<file path="src/rtl/vote_pkg.sv">
// Shared definitions for the voting-session controller: session state encoding
// and default datapath widths.
package vote_pkg;

    typedef enum logic [1:0] {
        ST_IDLE    = 2'd0,
        ST_OPEN    = 2'd1,
        ST_CLOSING = 2'd2,
        ST_CLOSED  = 2'd3
    } vote_state_e;

    localparam int unsigned DEF_CAND_W = 2;
    localparam int unsigned DEF_TOT_W  = 12;

endpackage

</file>
<file path="src/rtl/rr_arbiter.sv">
// Combinational round-robin arbiter: the first unmasked requester at or after
// the pointer wins.
module rr_arbiter #(
    parameter  int unsigned N  = 4,
    localparam int unsigned IW = (N > 1) ? $clog2(N) : 1
) (
    input  logic [N-1:0]  req,
    input  logic [N-1:0]  mask,
    input  logic [IW-1:0] ptr,
    output logic [N-1:0]  grant,
    output logic [IW-1:0] idx,
    output logic          any_grant
);

    logic [N-1:0]  eligible_c;
    logic [IW-1:0] cand_c;

    // Walk the requesters starting at the pointer; the first eligible one wins.
    always_comb begin
        eligible_c = req & ~mask;
        grant      = '0;
        idx        = '0;
        any_grant  = 1'b0;
        cand_c     = '0;
        for (int i = 0; i < int'(N); i++) begin
            cand_c = IW'((32'(ptr) + 32'(i)) % N);
            if (!any_grant && eligible_c[cand_c]) begin
                any_grant     = 1'b1;
                grant[cand_c] = 1'b1;
                idx           = cand_c;
            end
        end
    end

endmodule

</file>
<file path="src/rtl/vote_session_ctrl.sv">
// Election session sequencer plus round-robin booth arbiter feeding a single
// valid/ready vote stream into the tally datapath.
module vote_session_ctrl
    import vote_pkg::*;
#(
    parameter int unsigned N_BOOTHS  = 4,
    parameter int unsigned CAND_W    = DEF_CAND_W,
    parameter int unsigned TOT_W     = DEF_TOT_W,
    parameter int unsigned MAX_VOTES = 4095
) (
    input  logic                         clk,
    input  logic                         rst_n,
    input  logic                         open_cmd,
    input  logic                         close_cmd,
    input  logic                         clear_cmd,
    input  logic [N_BOOTHS-1:0]          booth_req,
    input  logic [N_BOOTHS*CAND_W-1:0]   booth_cand,
    output logic [N_BOOTHS-1:0]          booth_ack,
    output logic [N_BOOTHS-1:0]          booth_nack,
    output logic                         vote_valid,
    output logic [CAND_W-1:0]            vote_cand,
    input  logic                         vote_ready,
    output logic                         tally_clear,
    output logic [TOT_W-1:0]             total_votes,
    output logic [1:0]                   state,
    output logic                         session_done
);

    localparam int unsigned     IW      = (N_BOOTHS > 1) ? $clog2(N_BOOTHS) : 1;
    localparam logic [TOT_W-1:0] MAX_CNT = TOT_W'(MAX_VOTES);
    localparam logic [IW-1:0]    LAST_ID = IW'(N_BOOTHS - 1);

    vote_state_e             state_q, state_d;
    logic [IW-1:0]           ptr_q, ptr_d;
    logic [IW-1:0]           gnt_idx_q, gnt_idx_d;
    logic [N_BOOTHS-1:0]     gnt_oh_q, gnt_oh_d;
    logic                    valid_q, valid_d;
    logic [CAND_W-1:0]       cand_q, cand_d;
    logic [N_BOOTHS-1:0]     ack_q, ack_d;
    logic [N_BOOTHS-1:0]     nack_q, nack_d;
    logic                    clr_q, clr_d;
    logic [TOT_W-1:0]        total_q, total_d;
    logic                    done_q, done_d;

    logic [N_BOOTHS-1:0]     arb_grant;
    logic [IW-1:0]           arb_idx;
    logic                    arb_any;
    logic                    arb_en_c;
    logic                    handshake_c;
    logic [CAND_W-1:0]       cand_sel_c;
    logic [IW-1:0]           ptr_inc_c;

    // The booth acked last cycle is masked so a lingering req is not a second ballot.
    rr_arbiter #(
        .N (N_BOOTHS)
    ) u_arb (
        .req       (booth_req),
        .mask      (ack_q),
        .ptr       (ptr_q),
        .grant     (arb_grant),
        .idx       (arb_idx),
        .any_grant (arb_any)
    );

    always_ff @(posedge clk) begin
        if (!rst_n) begin
            state_q   <= ST_IDLE;
            ptr_q     <= '0;
            gnt_idx_q <= '0;
            gnt_oh_q  <= '0;
            valid_q   <= 1'b0;
            cand_q    <= '0;
            ack_q     <= '0;
            nack_q    <= '0;
            clr_q     <= 1'b0;
            total_q   <= '0;
            done_q    <= 1'b0;
        end else begin
            state_q   <= state_d;
            ptr_q     <= ptr_d;
            gnt_idx_q <= gnt_idx_d;
            gnt_oh_q  <= gnt_oh_d;
            valid_q   <= valid_d;
            cand_q    <= cand_d;
            ack_q     <= ack_d;
            nack_q    <= nack_d;
            clr_q     <= clr_d;
            total_q   <= total_d;
            done_q    <= done_d;
        end
    end

    always_comb begin
        state_d     = state_q;
        ptr_d       = ptr_q;
        gnt_idx_d   = gnt_idx_q;
        gnt_oh_d    = gnt_oh_q;
        valid_d     = valid_q;
        cand_d      = cand_q;
        ack_d       = '0;
        nack_d      = (state_q != ST_OPEN) ? booth_req : '0;
        clr_d       = 1'b0;
        total_d     = total_q;
        done_d      = 1'b0;

        handshake_c = valid_q & vote_ready;
        arb_en_c    = (state_q == ST_OPEN) && !valid_q && !close_cmd && !clear_cmd;
        ptr_inc_c   = (gnt_idx_q == LAST_ID) ? '0 : gnt_idx_q + IW'(1);

        cand_sel_c  = '0;
        for (int i = 0; i < int'(N_BOOTHS); i++) begin
            if (arb_grant[i]) begin
                cand_sel_c = booth_cand[i*CAND_W +: CAND_W];
            end
        end

        if (clear_cmd) begin
            // Clear aborts any pending vote without acking or counting it.
            state_d = ST_IDLE;
            ptr_d   = '0;
            valid_d = 1'b0;
            total_d = '0;
            clr_d   = 1'b1;
        end else begin
            if (handshake_c) begin
                valid_d = 1'b0;
                ack_d   = gnt_oh_q;
                ptr_d   = ptr_inc_c;
                if (total_q != MAX_CNT) begin
                    total_d = total_q + TOT_W'(1);
                end
            end else if (arb_en_c && arb_any) begin
                valid_d   = 1'b1;
                cand_d    = cand_sel_c;
                gnt_idx_d = arb_idx;
                gnt_oh_d  = arb_grant;
            end

            case (state_q)
                ST_IDLE: begin
                    if (open_cmd && !close_cmd) begin
                        state_d = ST_OPEN;
                    end
                end
                ST_OPEN: begin
                    if (close_cmd || (handshake_c && (total_q == MAX_CNT - TOT_W'(1)))) begin
                        state_d = ST_CLOSING;
                    end
                end
                ST_CLOSING: begin
                    if (!valid_q) begin
                        state_d = ST_CLOSED;
                    end
                end
                ST_CLOSED: begin
                    state_d = ST_CLOSED;
                end
                default: begin
                    state_d = ST_IDLE;
                end
            endcase
        end

        done_d = (state_d == ST_CLOSED);
    end

    assign booth_ack    = ack_q;
    assign booth_nack   = nack_q;
    assign vote_valid   = valid_q;
    assign vote_cand    = cand_q;
    assign tally_clear  = clr_q;
    assign total_votes  = total_q;
    assign state        = state_q;
    assign session_done = done_q;

endmodule

</file>
<file path="config.mk">
export PLATFORM = asap7
export DESIGN_NAME = vote_session_ctrl
export DESIGN_NICKNAME = d
export VERILOG_FILES = /design/src/rtl/vote_pkg.sv /design/src/rtl/rr_arbiter.sv /design/src/rtl/vote_session_ctrl.sv
export SDC_FILE = /design/constraint.sdc
export NUM_CORES = 1
export LEC_CHECK = 0
export BUFFER_PORTS_ARGS = -buffer_cell BUFx2_ASAP7_75t_R
export CORE_UTILIZATION = 59
export CORNER = TC
export DETAILED_ROUTE_END_ITERATION = 10
export PLACE_DENSITY_LB_ADDON = 0.3
export SYNTH_ARGS = -nofsm -noshare
export SYNTH_HDL_FRONTEND = slang
export SYNTH_SLANG_ARGS = --single-unit
</file>
<file path="constraint.sdc">
# times in ps, capacitances in fF
create_clock -name clk -period 595 [get_ports clk]
set_input_delay 29.75 -clock clk [delete_from_list [all_inputs] [get_ports clk]]
set_output_delay 29.75 -clock clk [all_outputs]
set_load 0.5 [all_outputs]
</file>
* Yosys cells after proc, flatten, opt, wreduce, memory -nomap -nowiden *
Cells that the tools add are included.
W data, S select, Z words.

word-level totals
  word-level logic and storage cells = 107
  bits in latches = 0
  output and inout port bits = 27
  memories kept = 0
  memory bits (read-only) = 0
  bits in writable memories = 0
  register bits after elaboration = 35

cells by class
  div/mod/pow operators = 0
  muxes and demuxes = 39
  $lt $le $gt $ge = 8
  shift-type cells = 0
  equal/unequal tests = 8
  multipliers = 0
  reductions and logical operators = 27
  bitwise logic cells = 9
  $add $sub $neg = 5

operators with widths
  cell                     number
  $mux W2                  13
  $mux W4                  4
  $logic_and A1 B1 Y1      13
  $mux W1                  13
  $add A12 B1 Y12 const B  1
  $eq A12 B12 Y1 const B   1
  $lt A2 B3 Y1 const B     4
  $ne A12 B12 Y1 const B   1
  $or A4 B4 Y4             3
  $bmux W1 S2              4
  $demux W1 S2             4
  $eq A2 B2 Y1 const B     4
  $ge A2 B1 Y1 const B     4
  $pmux W2 S4              1
  $logic_not A1 Y1         6
  $reduce_or A3 Y1         2
  $add A2 B1 Y2 const B    2
  $add A2 B2 Y2 const B    2
  $and A4 B4 Y4            1
  $not A4 Y4               1
  $reduce_and A2 Y1        2
  $not A1 Y1               3
  $reduce_and A3 Y1        1
  $eq A2 B1 Y1 const B     1
  5 further kinds          5

* Longest topological paths before layout *
Gate-level depths: netlist of run 1.

  depth in word-level cells = 18
  mapped depth = 7

* By module *
From an unflattened synthesis of run 1, not the netlist that was laid out.

second synthesis, totals
  cells, all modules = 226
  area, all modules = 26.798 µm²

modules (own cells, without submodules)
  module             sequential area each (µm²)  area an instance (µm²)  cells an instance  times used
  vote_session_ctrl  10.206                      22.920                  183                1
  rr_arbiter         0.000                       3.878                   43                 1

* Least setup slack after synthesis of run 1 *
Ideal clock, no wire load.

  path kind = register to register
  from = register valid_q, in the netlist vote_valid
  to = register cand_q[0], in the netlist vote_cand[0]
  cell stages (with the launch flop) = 7
  data required time = 588.2 ps
  clock period less this slack = 255.0 ps
  slack = 340.0 ps
  arrival = 248.2 ps
  library setup time = 6.8 ps
  path through = DFFHQNx1 -> INVx4 -> OR5x1 -> OR2x2 -> BUFx6f -> OR5x1 -> OA211x2

on the way
  cells in the longest elaborated chain, start to end = 6

ends and longest elaborated chain
  what                                  RTL line                  text
  start, declared                       vote_session_ctrl.sv:37   logic valid_q, valid_d;
  start signal, assigned                vote_session_ctrl.sv:83   valid_q <= valid_d;
  $logic_not A1 Y1                      n/a
  $logic_and A1 B1 Y1 (3 in series)     vote_session_ctrl.sv:107  arb_en_c = (state_q == ST_OPEN) && !valid_q && !close_cmd && !clear_cmd;
  $logic_and A1 B1 Y1                   vote_session_ctrl.sv:132  end else if (arb_en_c && arb_any) begin
  $reduce_and A3 Y1 (no source line) *  n/a
  end signal, assigned                  vote_session_ctrl.sv:84   cand_q <= cand_d;
  end, declared                         vote_session_ctrl.sv:38   logic [CAND_W-1:0] cand_q, cand_d;

Mark *: on every way between the ends. The rest lies on a longest branch, timed or not.
A chain may end at the register's enable or synchronous reset.

* Worst setup path in the final report of run 1 *
  from = register ptr_q[0]
  to = register cand_q[1], in the netlist vote_cand[1]

on the way
  cells in the longest elaborated chain, start to end = 16

ends and longest elaborated chain
  what                                                   RTL line                 text
  start, declared                                        vote_session_ctrl.sv:34  logic [IW-1:0] ptr_q, ptr_d;
  start signal, assigned                                 vote_session_ctrl.sv:80  ptr_q <= ptr_d;
  branches (longest 16 deep; another with $lt A2 B3 Y1)  n/a

Parallel ways; which one is timed is not known. The select of a mux whose other input is x is not followed.

==> reports/metrics.cfg, run 1 <==
[pwr]
swShare_pct = 23.8
power_frac_seq_pct = 57.9
intPower_w = 0.0000924
p_per_area_nw_per_um2 = 3880
ir_worst_vdd_mv = 1.02
p_leak_nw = 27.9
pwr-share-clk_pct = 31.7
p_sw_w = 0.0000289
pwr-share-comb_pct = 10.4

[drt]
vias_per_cell = 6.74
route.detailed.drc = 0
wl_per_cell_um = 1.66
firstDrtPassIters = 4
routed_wl_um = 509
drtIter0Drc = 53
vias = 2069
ant_nets = 0

[logic_synthesis]
synth_area_per_cell_um2 = 0.125
synth.top_cell.area_share_pct = 38.5
synth-seq-area-share_pct = 38.5
synth_comb_area_leader = simple AND/OR/NAND/NOR gates
ys_ff_latch = 35
synthArstFlopShare_pct = 0
synth-compound-area-share_pct = 24.1
yosysWarnings = 1
yosys-top-cells-count = 35 x DFFHQNx1, 33 x INVx1, 18 x OA211x2
yosys_most_used_dff = DFFHQNx1
synth_most_common_cell = DFFHQNx1
synth_area_leaders = DFFHQNx1 38%, OA211x2 7.9%, INVx1 5.4%, AND3x1 5.3%, NAND2x1 4.9%
synthesis.nets = 231
ys_types = 31
synth_top_area_cell = DFFHQNx1
synth-simple-area-share_pct = 26.8
syn_area_um2 = 26.5
postSynthCellCount = 213
synth-adder-area-share_pct = 0
synth_xor_area_share_pct = 1.81

[sta]
period_minus_slack_ps = 272
worst_pin_slew_ps = 84.0
setup_viol = 0
rsz0062_at_grt = false
slew_violations = 0
slew_headroom_pct = 73.7
fin_skew_ps = 4.23
holdWs_ps = 3.17
finalCritPeriodShare_pct = 45.8
fin_tns_setup_ps = 0
finalHoldViolCount = 0
fmax_mhz = 3670

[layout]
stdcell_area_um2 = 31.3
finalNonFillerCells = 307
final_nets = 276
insertedDiodeCount = 0
fin_util_pct = 72.7
multi_input_area_um2 = 14.0
syn_to_final_growth_pct = 17.9
fillerInstances = 245
drive_above_1_share_pct = 39.0
regArea_um2 = 10.2

[global_route]
gr-total-overflow = 0
m3_usage_pct = 16.3
top_usage_layer = M2
grt_max_degree = 17
grt_use_m2_pct = 18.4
grt_pass1_wl_um = 829
grt_pass1_vias = 1927
grt.total_usage_pct = 8.61
grt_use_m4_pct = 2.81

[critical_path]
timing.rr.end = vote_cand[1]
path_cells = AND3x1, OA31x2, AOI21x1, OR5x1, OA211x2
crit_fanout = 9
endpoint_kind = register
cp_data_arrival_time_ps = 321
reg2reg_from = ptr_q[0]
critical-path-slowest-cell = DFFHQNx1
endpoint = vote_cand[1]
reg2reg_slack_ps = 323
worstSetupStartpointType = register
cp-startpoint = ptr_q[0]
path_class = reg -> reg
max_stage_delay_ps = 90
crit_required_ps = 644
rr_worst_depth = 5

[clock_tree]
clockBufferDepth = 2
clock_latency_ps = 52
cts-root-buf = BUFx2
cts_setup_buffers = 0
ctsHoldBuffers = 3
clk_pin_slew_ps = 31
cts_resized = 0
clock_sinks = 35
h-tree-depth = 2
cts_tree = done
cts_inserted_buffers = 5

[floorplanning]
start_util_pct = 61.6
num_io_pins = 45
die_width_um = 8.70
core_um2 = 43.0
die_y_um = 8.70
num_rows = 24
dieArea_um2 = 75.8

[flow_run]
maxCapViolCount = 0

[placement]
dp.cells = 296
dpl-instance-area_um2 = 30.4
port_buffers = 44
hpwl_um = 391
gp_congestion = 0.505

[status]
status = finished, final reports clean

[min_path]
hp-class = in -> reg

-- routing by layer --
metal / up-vias / routed length (um)
M1: 835 / -
M3: 145 / 243
M6: 0 / 0
M2: 1049 / 176
M7: - / 0
M4: 40 / 52
M5: 0 / 36
-- registers in the layout (all words and copies together), names as in the netlist --
signal	flops
vote_cand	2
booth_nack	4
gnt_oh_q	4
tally_clear	1
session_done	1
total_votes	12
vote_valid	1
gnt_idx_q	2
state	2
booth_ack	4
ptr_q	2
-- worst max-delay path, delay by kind of cell (launching register included) --
kind,cells,cell delay [ps]
AND/OR/NAND/NOR,2,92
flip-flops,1,90
AO/OA/AOI/OAI,3,86
-- cell families (layout without fill, tap and decap cells) --
| family | after synthesis | in the layout |
|---|---|---|
| simple gates | 77 | 77 |
| xor+xnor | 3 | 3 |
| flops | 35 | 35 |
| buf+inv | 44 | 90 |
| compound gates | 54 | 54 |
-- cell usage in the layout, fill, tap and decap left out --
master    netlist  final
AND2x2          9      9
AND3x1         16     16
AND4x1          1      1
AND5x1          1      1
AO21x1          6      6
AO222x2         1      1
AO22x1          3      3
AO32x1          4      4
AOI21x1         5      5
AOI221x1        1      1
AOI22x1         2      2
BUFx2           7     53
BUFx4f          0      2
DFFHQNx1       35     35
INVx1          33     33
INVx2           1      1
INVx4           1      1
NAND2x1        15     15
NAND3x1         1      1
NOR2x1          8      8
OA211x2        18     18
OA21x2          6      6
OA31x2          1      1
OAI21x1         7      7
OR2x2           6      6
OR3x1           9      9
OR4x1           4      4
OR5x1           7      7
XNOR2x2         2      2
XOR2x2          1      1
-- layout make-up --
class	instances	area share, %
Multi-Input combinational cell	134	44.7
Sequential cell	35	32.6
Timing Repair Buffer	47	11.0
Inverter	35	5.08
Tap cell	48	4.48
Clock buffer	8	2.14
-- power by group through the flow --
stage / logic [W] / clock network, W / registers (W)
finish: 0.0000126 / 0.0000385 / 0.0000703
global route: 0.0000132 / 0.0000413 / 0.0000703
CTS: 0.0000126 / 0.0000391 / 0.0000703
detailed placement: 0.0000122 / 0 / 0.0000734
global placement: 0.0000121 / 0 / 0.0000734
floorplan: 0.00000836 / 0 / 0.0000733
-- worst min path at each step --
stage,slack [ps],cells past startpoint,from,to
detailed placement,54,1,gnt_oh_q[0],booth_ack[0]
global placement,53,1,gnt_oh_q[0],booth_ack[0]
finish,3,2,booth_req[1],booth_nack[1]
floorplan,32,1,booth_req[0],booth_nack[0]
CTS,2,2,booth_req[1],booth_nack[1]
global route,0.2,2,booth_req[1],booth_nack[1]
-- stage by stage --
| step | worst slack (ps) | total power [W] |
|---|---|---|
| after floorplan | 340 | 0.0000817 |
| after global placement | 332 | 0.0000855 |
| after detailed placement | 329 | 0.0000856 |
| after CTS | 323 | 0.000122 |
| after global routing | 318 | 0.000125 |
| final | 323 | 0.000121 |
Power figures use the tool's default switching activity.
==> run 2: changes to the inputs <==
ABC_AREA = 1   (was not set)
CORE_UTILIZATION = 56   (was 59)
clock period = 270 ps   (was 595 ps; I/O delays follow)
==> reports/metrics.cfg, run 2 <==
[logic_synthesis]
ys_ff_latch = 35  ; unchanged
ys_types = 34  ; +9.7%
synth.top_cell.area_share_pct = 33.2  ; -5.2 points
synth_top_area_cell = DFFHQNx1
synth_area_leaders = DFFHQNx1 33%, AOI21x1 12%, INVx1 8.1%, NOR2x1 6.0%, OAI21x1 4.2%
yosys-top-cells-count = 57 x INVx1, 35 x DFFHQNx1, 32 x AOI21x1
synth_area_per_cell_um2 = 0.119  ; -4.4%
postSynthCellCount = 258  ; +21%
synthesis.nets = 276  ; +19%
synth_most_common_cell = INVx1
synthArstFlopShare_pct = 0  ; unchanged
yosys_most_used_dff = DFFHQNx1
syn_area_um2 = 30.7  ; +16%
synth-seq-area-share_pct = 33.2  ; -5.2 points
yosysWarnings = 1  ; unchanged

[layout]
insertedDiodeCount = 0  ; unchanged
fillerInstances = 282  ; +15%
layout_commonest_cell = BUFx2
fin_util_pct = 75.8  ; +3.2 points
largest_register_ffs = 12  ; unchanged
syn_to_final_growth_pct = 32.2
drive_above_1_share_pct = 40.1  ; +1.1 points
final_cell_mix = 67 x BUFx2, 56 x INVx1, 35 x DFFHQNx1
final_nets = 376  ; +36%

[pwr]
intPower_w = 0.000236  ; +160%
p_per_area_nw_per_um2 = 7630  ; +96%
p_leak_nw = 40.6  ; +46%
ir_worst_vdd_mv = 2.45  ; +140%
swShare_pct = 23.6  ; -0.25 points
power.total_w = 0.000310  ; +160%
pwr-share-clk_pct = 37.9  ; +6.2 points
pwr-share-comb_pct = 12.1  ; +1.7 points
power_frac_seq_pct = 50.0  ; -7.9 points
p_sw_w = 0.0000731  ; +150%

[critical_path]
path_class = reg -> reg
endpoint_kind = register
critical-path-slowest-cell = DFFHQNx1
max_stage_delay_ps = 63  ; -27 ps
cp_data_arrival_time_ps = 334  ; +13 ps
crit_fanout = 5  ; -4
cpMostUsedCell = AOI21x1
path_cells = BUFx6f, XOR2x2, AOI21x1, NOR2x1, NAND2x2, OAI21x1, NOR2x1, AOI21x1, NOR3x1, AOI21x1
crit_required_ps = 309  ; -335 ps
worstSetupStartpointType = register

[sta]
rsz0062_at_grt = true
setup_viol = 9  ; +9
fin_skew_ps = 4.91  ; +0.683 ps
slew_headroom_pct = 73.5  ; -0.25 points
fmax_mhz = 3390  ; -7.7%
worst_pin_slew_ps = 84.8  ; +0.787 ps
slew_violations = 0  ; unchanged
finalHoldViolCount = 0  ; unchanged
finalCritPeriodShare_pct = 109  ; +64 points
fin_ws_ps = -25.2  ; -348 ps
period_minus_slack_ps = 295  ; +22.8 ps

[floorplanning]
num_rows = 27  ; +13%
die_width_um = 9.40  ; +8.0%
die_y_um = 9.40  ; +8.0%
core_um2 = 53.5  ; +24%
start_util_pct = 57.4  ; -4.3 points
dieArea_um2 = 88.4  ; +17%
num_io_pins = 45  ; unchanged

[status]
violations = negative setup slack
status = complete, but fails checks

[global_route]
grt_use_m2_pct = 18.6  ; +0.20 points
grt_max_degree = 13  ; -4
grt_pass1_wl_um = 1010  ; +22%
grt.total_usage_pct = 8.80  ; +0.20 points
grt_pass1_vias = 2419  ; +26%
m3_usage_pct = 17.7  ; +1.5 points
top_usage_layer = M2
grt_use_m4_pct = 3.59  ; +0.78 points
gr-total-overflow = 0  ; unchanged

[clock_tree]
clock_sinks = 35  ; unchanged
cts-root-buf = BUFx2
clk_pin_slew_ps = 35  ; +4 ps
h-tree-depth = 2  ; unchanged
clock_latency_ps = 52  ; about the same
cts_tree = done
cts_inserted_buffers = 5  ; unchanged
clockBufferDepth = 2  ; unchanged

[drt]
ant_nets = 0  ; unchanged
firstDrtPassIters = 2  ; -2
drtIter0Drc = 33  ; -38%
routed_wl_um = 612  ; +20%
vias = 2505  ; +21%
route.detailed.drc = 0  ; unchanged
wl_per_cell_um = 1.48  ; -11%
vias_per_cell = 6.07  ; -10%

[placement]
dp_slack_ps = -22.5  ; -351 ps
port_buffers = 44  ; unchanged
gp_congestion = 0.558  ; +11%
hpwl_um = 473  ; +21%

[flow_run]
maxCapViolCount = 0  ; unchanged

[min_path]
hp-class = in -> reg

[run 2: changes by cell type after synthesis, sizes merged, moves of 5 or more]
cell   change
AOI21     +27
INV       +24
NOR2      +15
OA211     -14
OR5        -6
OA21       +5
[run 2: cell type report]
class / instances / area, um^2 / area share, %
Clock buffer: 8 / 0.977 / 2.41
Inverter: 59 / 2.67 / 6.57
Multi-Input combinational cell: 158 / 17.2 / 42.5
Sequential cell: 35 / 10.2 / 25.1
Tap cell: 54 / 1.57 / 3.88
Timing Repair Buffer: 99 / 7.93 / 19.5
[run 2: final timing paths]
path	cells past startpoint	slack (ps)	startpoint	end
setup / recovery	10	-25	ptr_q[0]	vote_cand[0]
hold / removal	4	3	open_cmd	state[0]
setup reg to reg	10	-25	ptr_q[0]	vote_cand[0]
hold reg to reg	2	54	gnt_oh_q[3]	booth_ack[3]
[run 2: worst max-delay path: cells and delay by family, from the launching register on]
kind                      cells  cell delay, ps
buffers and inverters         1              27
DFF                           1              63
AOI/OAI and AO/OA             4              65
xor gates and xnor gates      1              41
and+or+nand+nor               4              82
[run 2: power by group through the flow]
stage	clock network (W)	registers, W	logic (W)
2_1_floorplan	0	0.000162	0.0000212
3_3_place_gp	0	0.000162	0.0000316
3_5_place_dp	0	0.000162	0.0000319
4_1_cts	0.000117	0.000155	0.0000373
5_1_grt	0.000122	0.000155	0.0000392
6_report	0.000117	0.000155	0.0000374
[run 2: timing repair]
action	in CTS	in global routing
setup buffers	2	2
resized for setup	4	3
endpoints found under the setup margin	8	11
pin swaps	7	5
hold buffers	18	0
cloned	1	0
endpoints found under the hold margin	8	0
[run 2: per-layer routing]
| layer | routed length, um | vias up |
|---|---|---|
| M7 | 0 | - |
| M6 | 0 | 0 |
| M5 | 19 | 0 |
| M4 | 53 | 23 |
| M3 | 295 | 121 |
| M2 | 243 | 1318 |
| M1 | - | 1043 |
[run 2: logic make-up (layout without fill, tap and decap cells)]
| family | count (synthesis) | count (layout) | share of synthesized area [%] |
|---|---|---|---|
| AO/OA/AOI/OAI | 76 | 76 | 28.5 |
| XOR/XNOR | 3 | 3 | 1.57 |
| buffers and inverters | 65 | 166 | 11.6 |
| flip-flops | 35 | 35 | 33.2 |
| AND/OR/NAND/NOR | 79 | 79 | 25.1 |
[run 2: through the flow]
step	TNS [ps]	area (um^2)	hold slack, ps	cells
6_report	-181	40.6	2.96	413
5_1_grt	-258	40.6	2.45	413
4_1_cts	-170	40.4	1.46	411
3_5_place_dp	-143	37.6	41.0	382
3_3_place_gp	-123	37.6	40.3	382
2_1_floorplan	-130	30.8	19.5	258
==> run 3: changes to the inputs <==
==> constraint.sdc (replaced) <==
# times in ps, capacitances in fF
create_clock -name clk -period 270 [get_ports clk]
set_input_delay 54 -clock clk [delete_from_list [all_inputs] [get_ports clk]]
set_output_delay 54 -clock clk [all_outputs]
set_load 0.5 [all_outputs]
==> reports/metrics.cfg, run 3 (synthesized netlist as in run 2, its figures left out) <==
[status]
status = complete, but fails checks
violations = negative setup slack

[sta]
worst_pin_slew_ps = 79.2  ; -5.62 ps
fin_ws_ps = -22.2  ; +2.98 ps
period_minus_slack_ps = 292  ; -2.98 ps
fin_tns_setup_ps = -162  ; +18.5 ps
fin_skew_ps = 3.73  ; -1.18 ps
setup_viol = 9  ; unchanged
finalHoldViolCount = 0  ; unchanged
fmax_mhz = 3420  ; +1.0%
finalCritPeriodShare_pct = 108  ; -1.1 points
slew_violations = 0  ; unchanged
rsz0062_at_grt = true
slew_headroom_pct = 75.3  ; +1.8 points

[layout]
finalNonFillerCells = 397  ; -3.9%
final_nets = 362  ; -3.7%
largest_register_ffs = 12  ; unchanged
layout_commonest_cell = INVx1
insertedDiodeCount = 0  ; unchanged
syn_to_final_growth_pct = 27.4
final_cell_mix = 56 x INVx1, 50 x BUFx2, 37 x BUFx3
drive_above_1_share_pct = 37.3  ; -2.8 points
fin_util_pct = 73.1  ; -2.8 points
fillerInstances = 283  ; +0.35%

[placement]
dp_slack_ps = -23.2  ; -0.787 ps
hpwl_um = 474  ; +0.25%
gp_congestion = 0.561  ; +0.61%
port_buffers = 44  ; unchanged
dp.cells = 384  ; +0.52%

[drt]
vias = 2466  ; -1.6%
vias_per_cell = 6.21  ; +2.4%
firstDrtPassIters = 3  ; +1
ant_nets = 0  ; unchanged
route.detailed.drc = 0  ; unchanged
wl_per_cell_um = 1.48  ; +0.12%
drtIter0Drc = 52  ; +58%
routed_wl_um = 589  ; -3.8%

[flow_run]
maxCapViolCount = 0  ; unchanged

[floorplanning]
num_io_pins = 45  ; unchanged
core_um2 = 53.5  ; unchanged
num_rows = 27  ; unchanged
die_y_um = 9.40  ; unchanged
die_width_um = 9.40  ; unchanged
start_util_pct = 57.4  ; unchanged
dieArea_um2 = 88.4  ; unchanged

[clock_tree]
clockBufferDepth = 2  ; unchanged
clk_pin_slew_ps = 29  ; -6 ps
cts_tree = done
clock_sinks = 35  ; unchanged
clock_latency_ps = 50  ; -2 ps
ctsHoldBuffers = 0  ; -18
cts_inserted_buffers = 5  ; unchanged
h-tree-depth = 2  ; unchanged
cts-root-buf = BUFx2

[global_route]
grt_max_degree = 10  ; -3
grt_pass1_vias = 2315  ; -4.3%
grt.total_usage_pct = 8.60  ; -0.20 points
grt_pass1_wl_um = 992  ; -2.2%
gr-total-overflow = 0  ; unchanged

[pwr]
power.total_w = 0.000257  ; -17%
ir_worst_vdd_mv = 2.11  ; -14%
p_leak_nw = 39.1  ; -3.5%
p_per_area_nw_per_um2 = 6560  ; -14%

[critical_path]
worstSetupStartpointType = register
endpoint_kind = register
cp_data_arrival_time_ps = 331  ; -3 ps
path_cells = BUFx6f, INVx5, AOI21x1, NOR2x2, NOR2x2, OAI21x1, NOR3x1, NOR2x1, AOI21x1, NOR3x1, AOI21x1
crit_family = simple AND/OR/NAND/NOR gates
max_stage_delay_ps = 63  ; about the same
crit_fanout = 6  ; +1
critical-path-slowest-cell = DFFHQNx1
crit_required_ps = 309  ; about the same
worstPathBufferInverterCount = 2  ; +1
cpMostUsedCell = AOI21x1
path_class = reg -> reg

[min_path]
hp-class = in -> reg

==> run 3: changes by cell type in the layout (fill, tap and decap cells not counted) <==
cell    delta
BUFx10     -3
BUFx2     -17
BUFx3      +3
BUFx4f     +1
==> run 3: metal layers <==
| layer | wire (um) | vias up | share of wire, % | GRT usage, % |
|---|---|---|---|---|
| M1 | - | 1013 | - | - |
| M2 | 227 | 1292 | 39 | 20.0 |
| M3 | 280 | 141 | 48 | 16.0 |
| M4 | 67 | 20 | 11 | 3.82 |
| M5 | 13 | 0 | 2.2 | 2.09 |
| M6 | 0 | 0 | 0 | 0 |
| M7 | 0 | - | 0 | 0 |
==> run 3: metrics by stage <==
stage	hold WS, ps	cell area, um^2
2_1_floorplan	56.5	30.8
3_3_place_gp	58.5	37.8
3_5_place_dp	58.9	37.8
4_1_cts	20.4	38.9
5_1_grt	19.6	39.1
6_report	21.6	39.1
==> run 3: worst paths after layout <==
path                                     from           end  slack (ps)  cells past startpoint
worst max register to register       ptr_q[0]  vote_cand[0]         -22                     11
worst min-delay path            booth_cand[6]  vote_cand[0]          22                      3
worst max-delay path                 ptr_q[0]  vote_cand[0]         -22                     11
worst min register to register    gnt_oh_q[3]  booth_ack[3]          58                      2
==> run 3: cell type report <==
| cell class | count | area (um^2) | share of cell area (%) |
|---|---|---|---|
| Inverter | 59 | 2.67 | 6.82 |
| Timing Repair Buffer | 85 | 7.00 | 17.9 |
| Sequential cell | 35 | 10.2 | 26.1 |
| Clock buffer | 6 | 0.437 | 1.12 |
| Tap cell | 54 | 1.57 | 4.03 |
| Multi-Input combinational cell | 158 | 17.2 | 44.1 |
==> run 3: worst min-delay path: cells and delay by family <==
family,cells,cell delay (ps)
compound gates,2,20
buf+inv,1,16
==> run 3: what timing repair did <==
item,CTS,global route
setup endpoints to repair,8,11
gates resized for setup,6,2
pin swaps,18,8
setup buffers,4,2
cloned,1,0
==> run 3: report_power, final <==
| group | switching [W] | internal [W] |
|---|---|---|
| clock network | 0.0000453 | 0.0000226 |
| registers | 0.000000852 | 0.000154 |
| logic | 0.0000189 | 0.0000147 |
| total | 0.0000651 | 0.000192 |
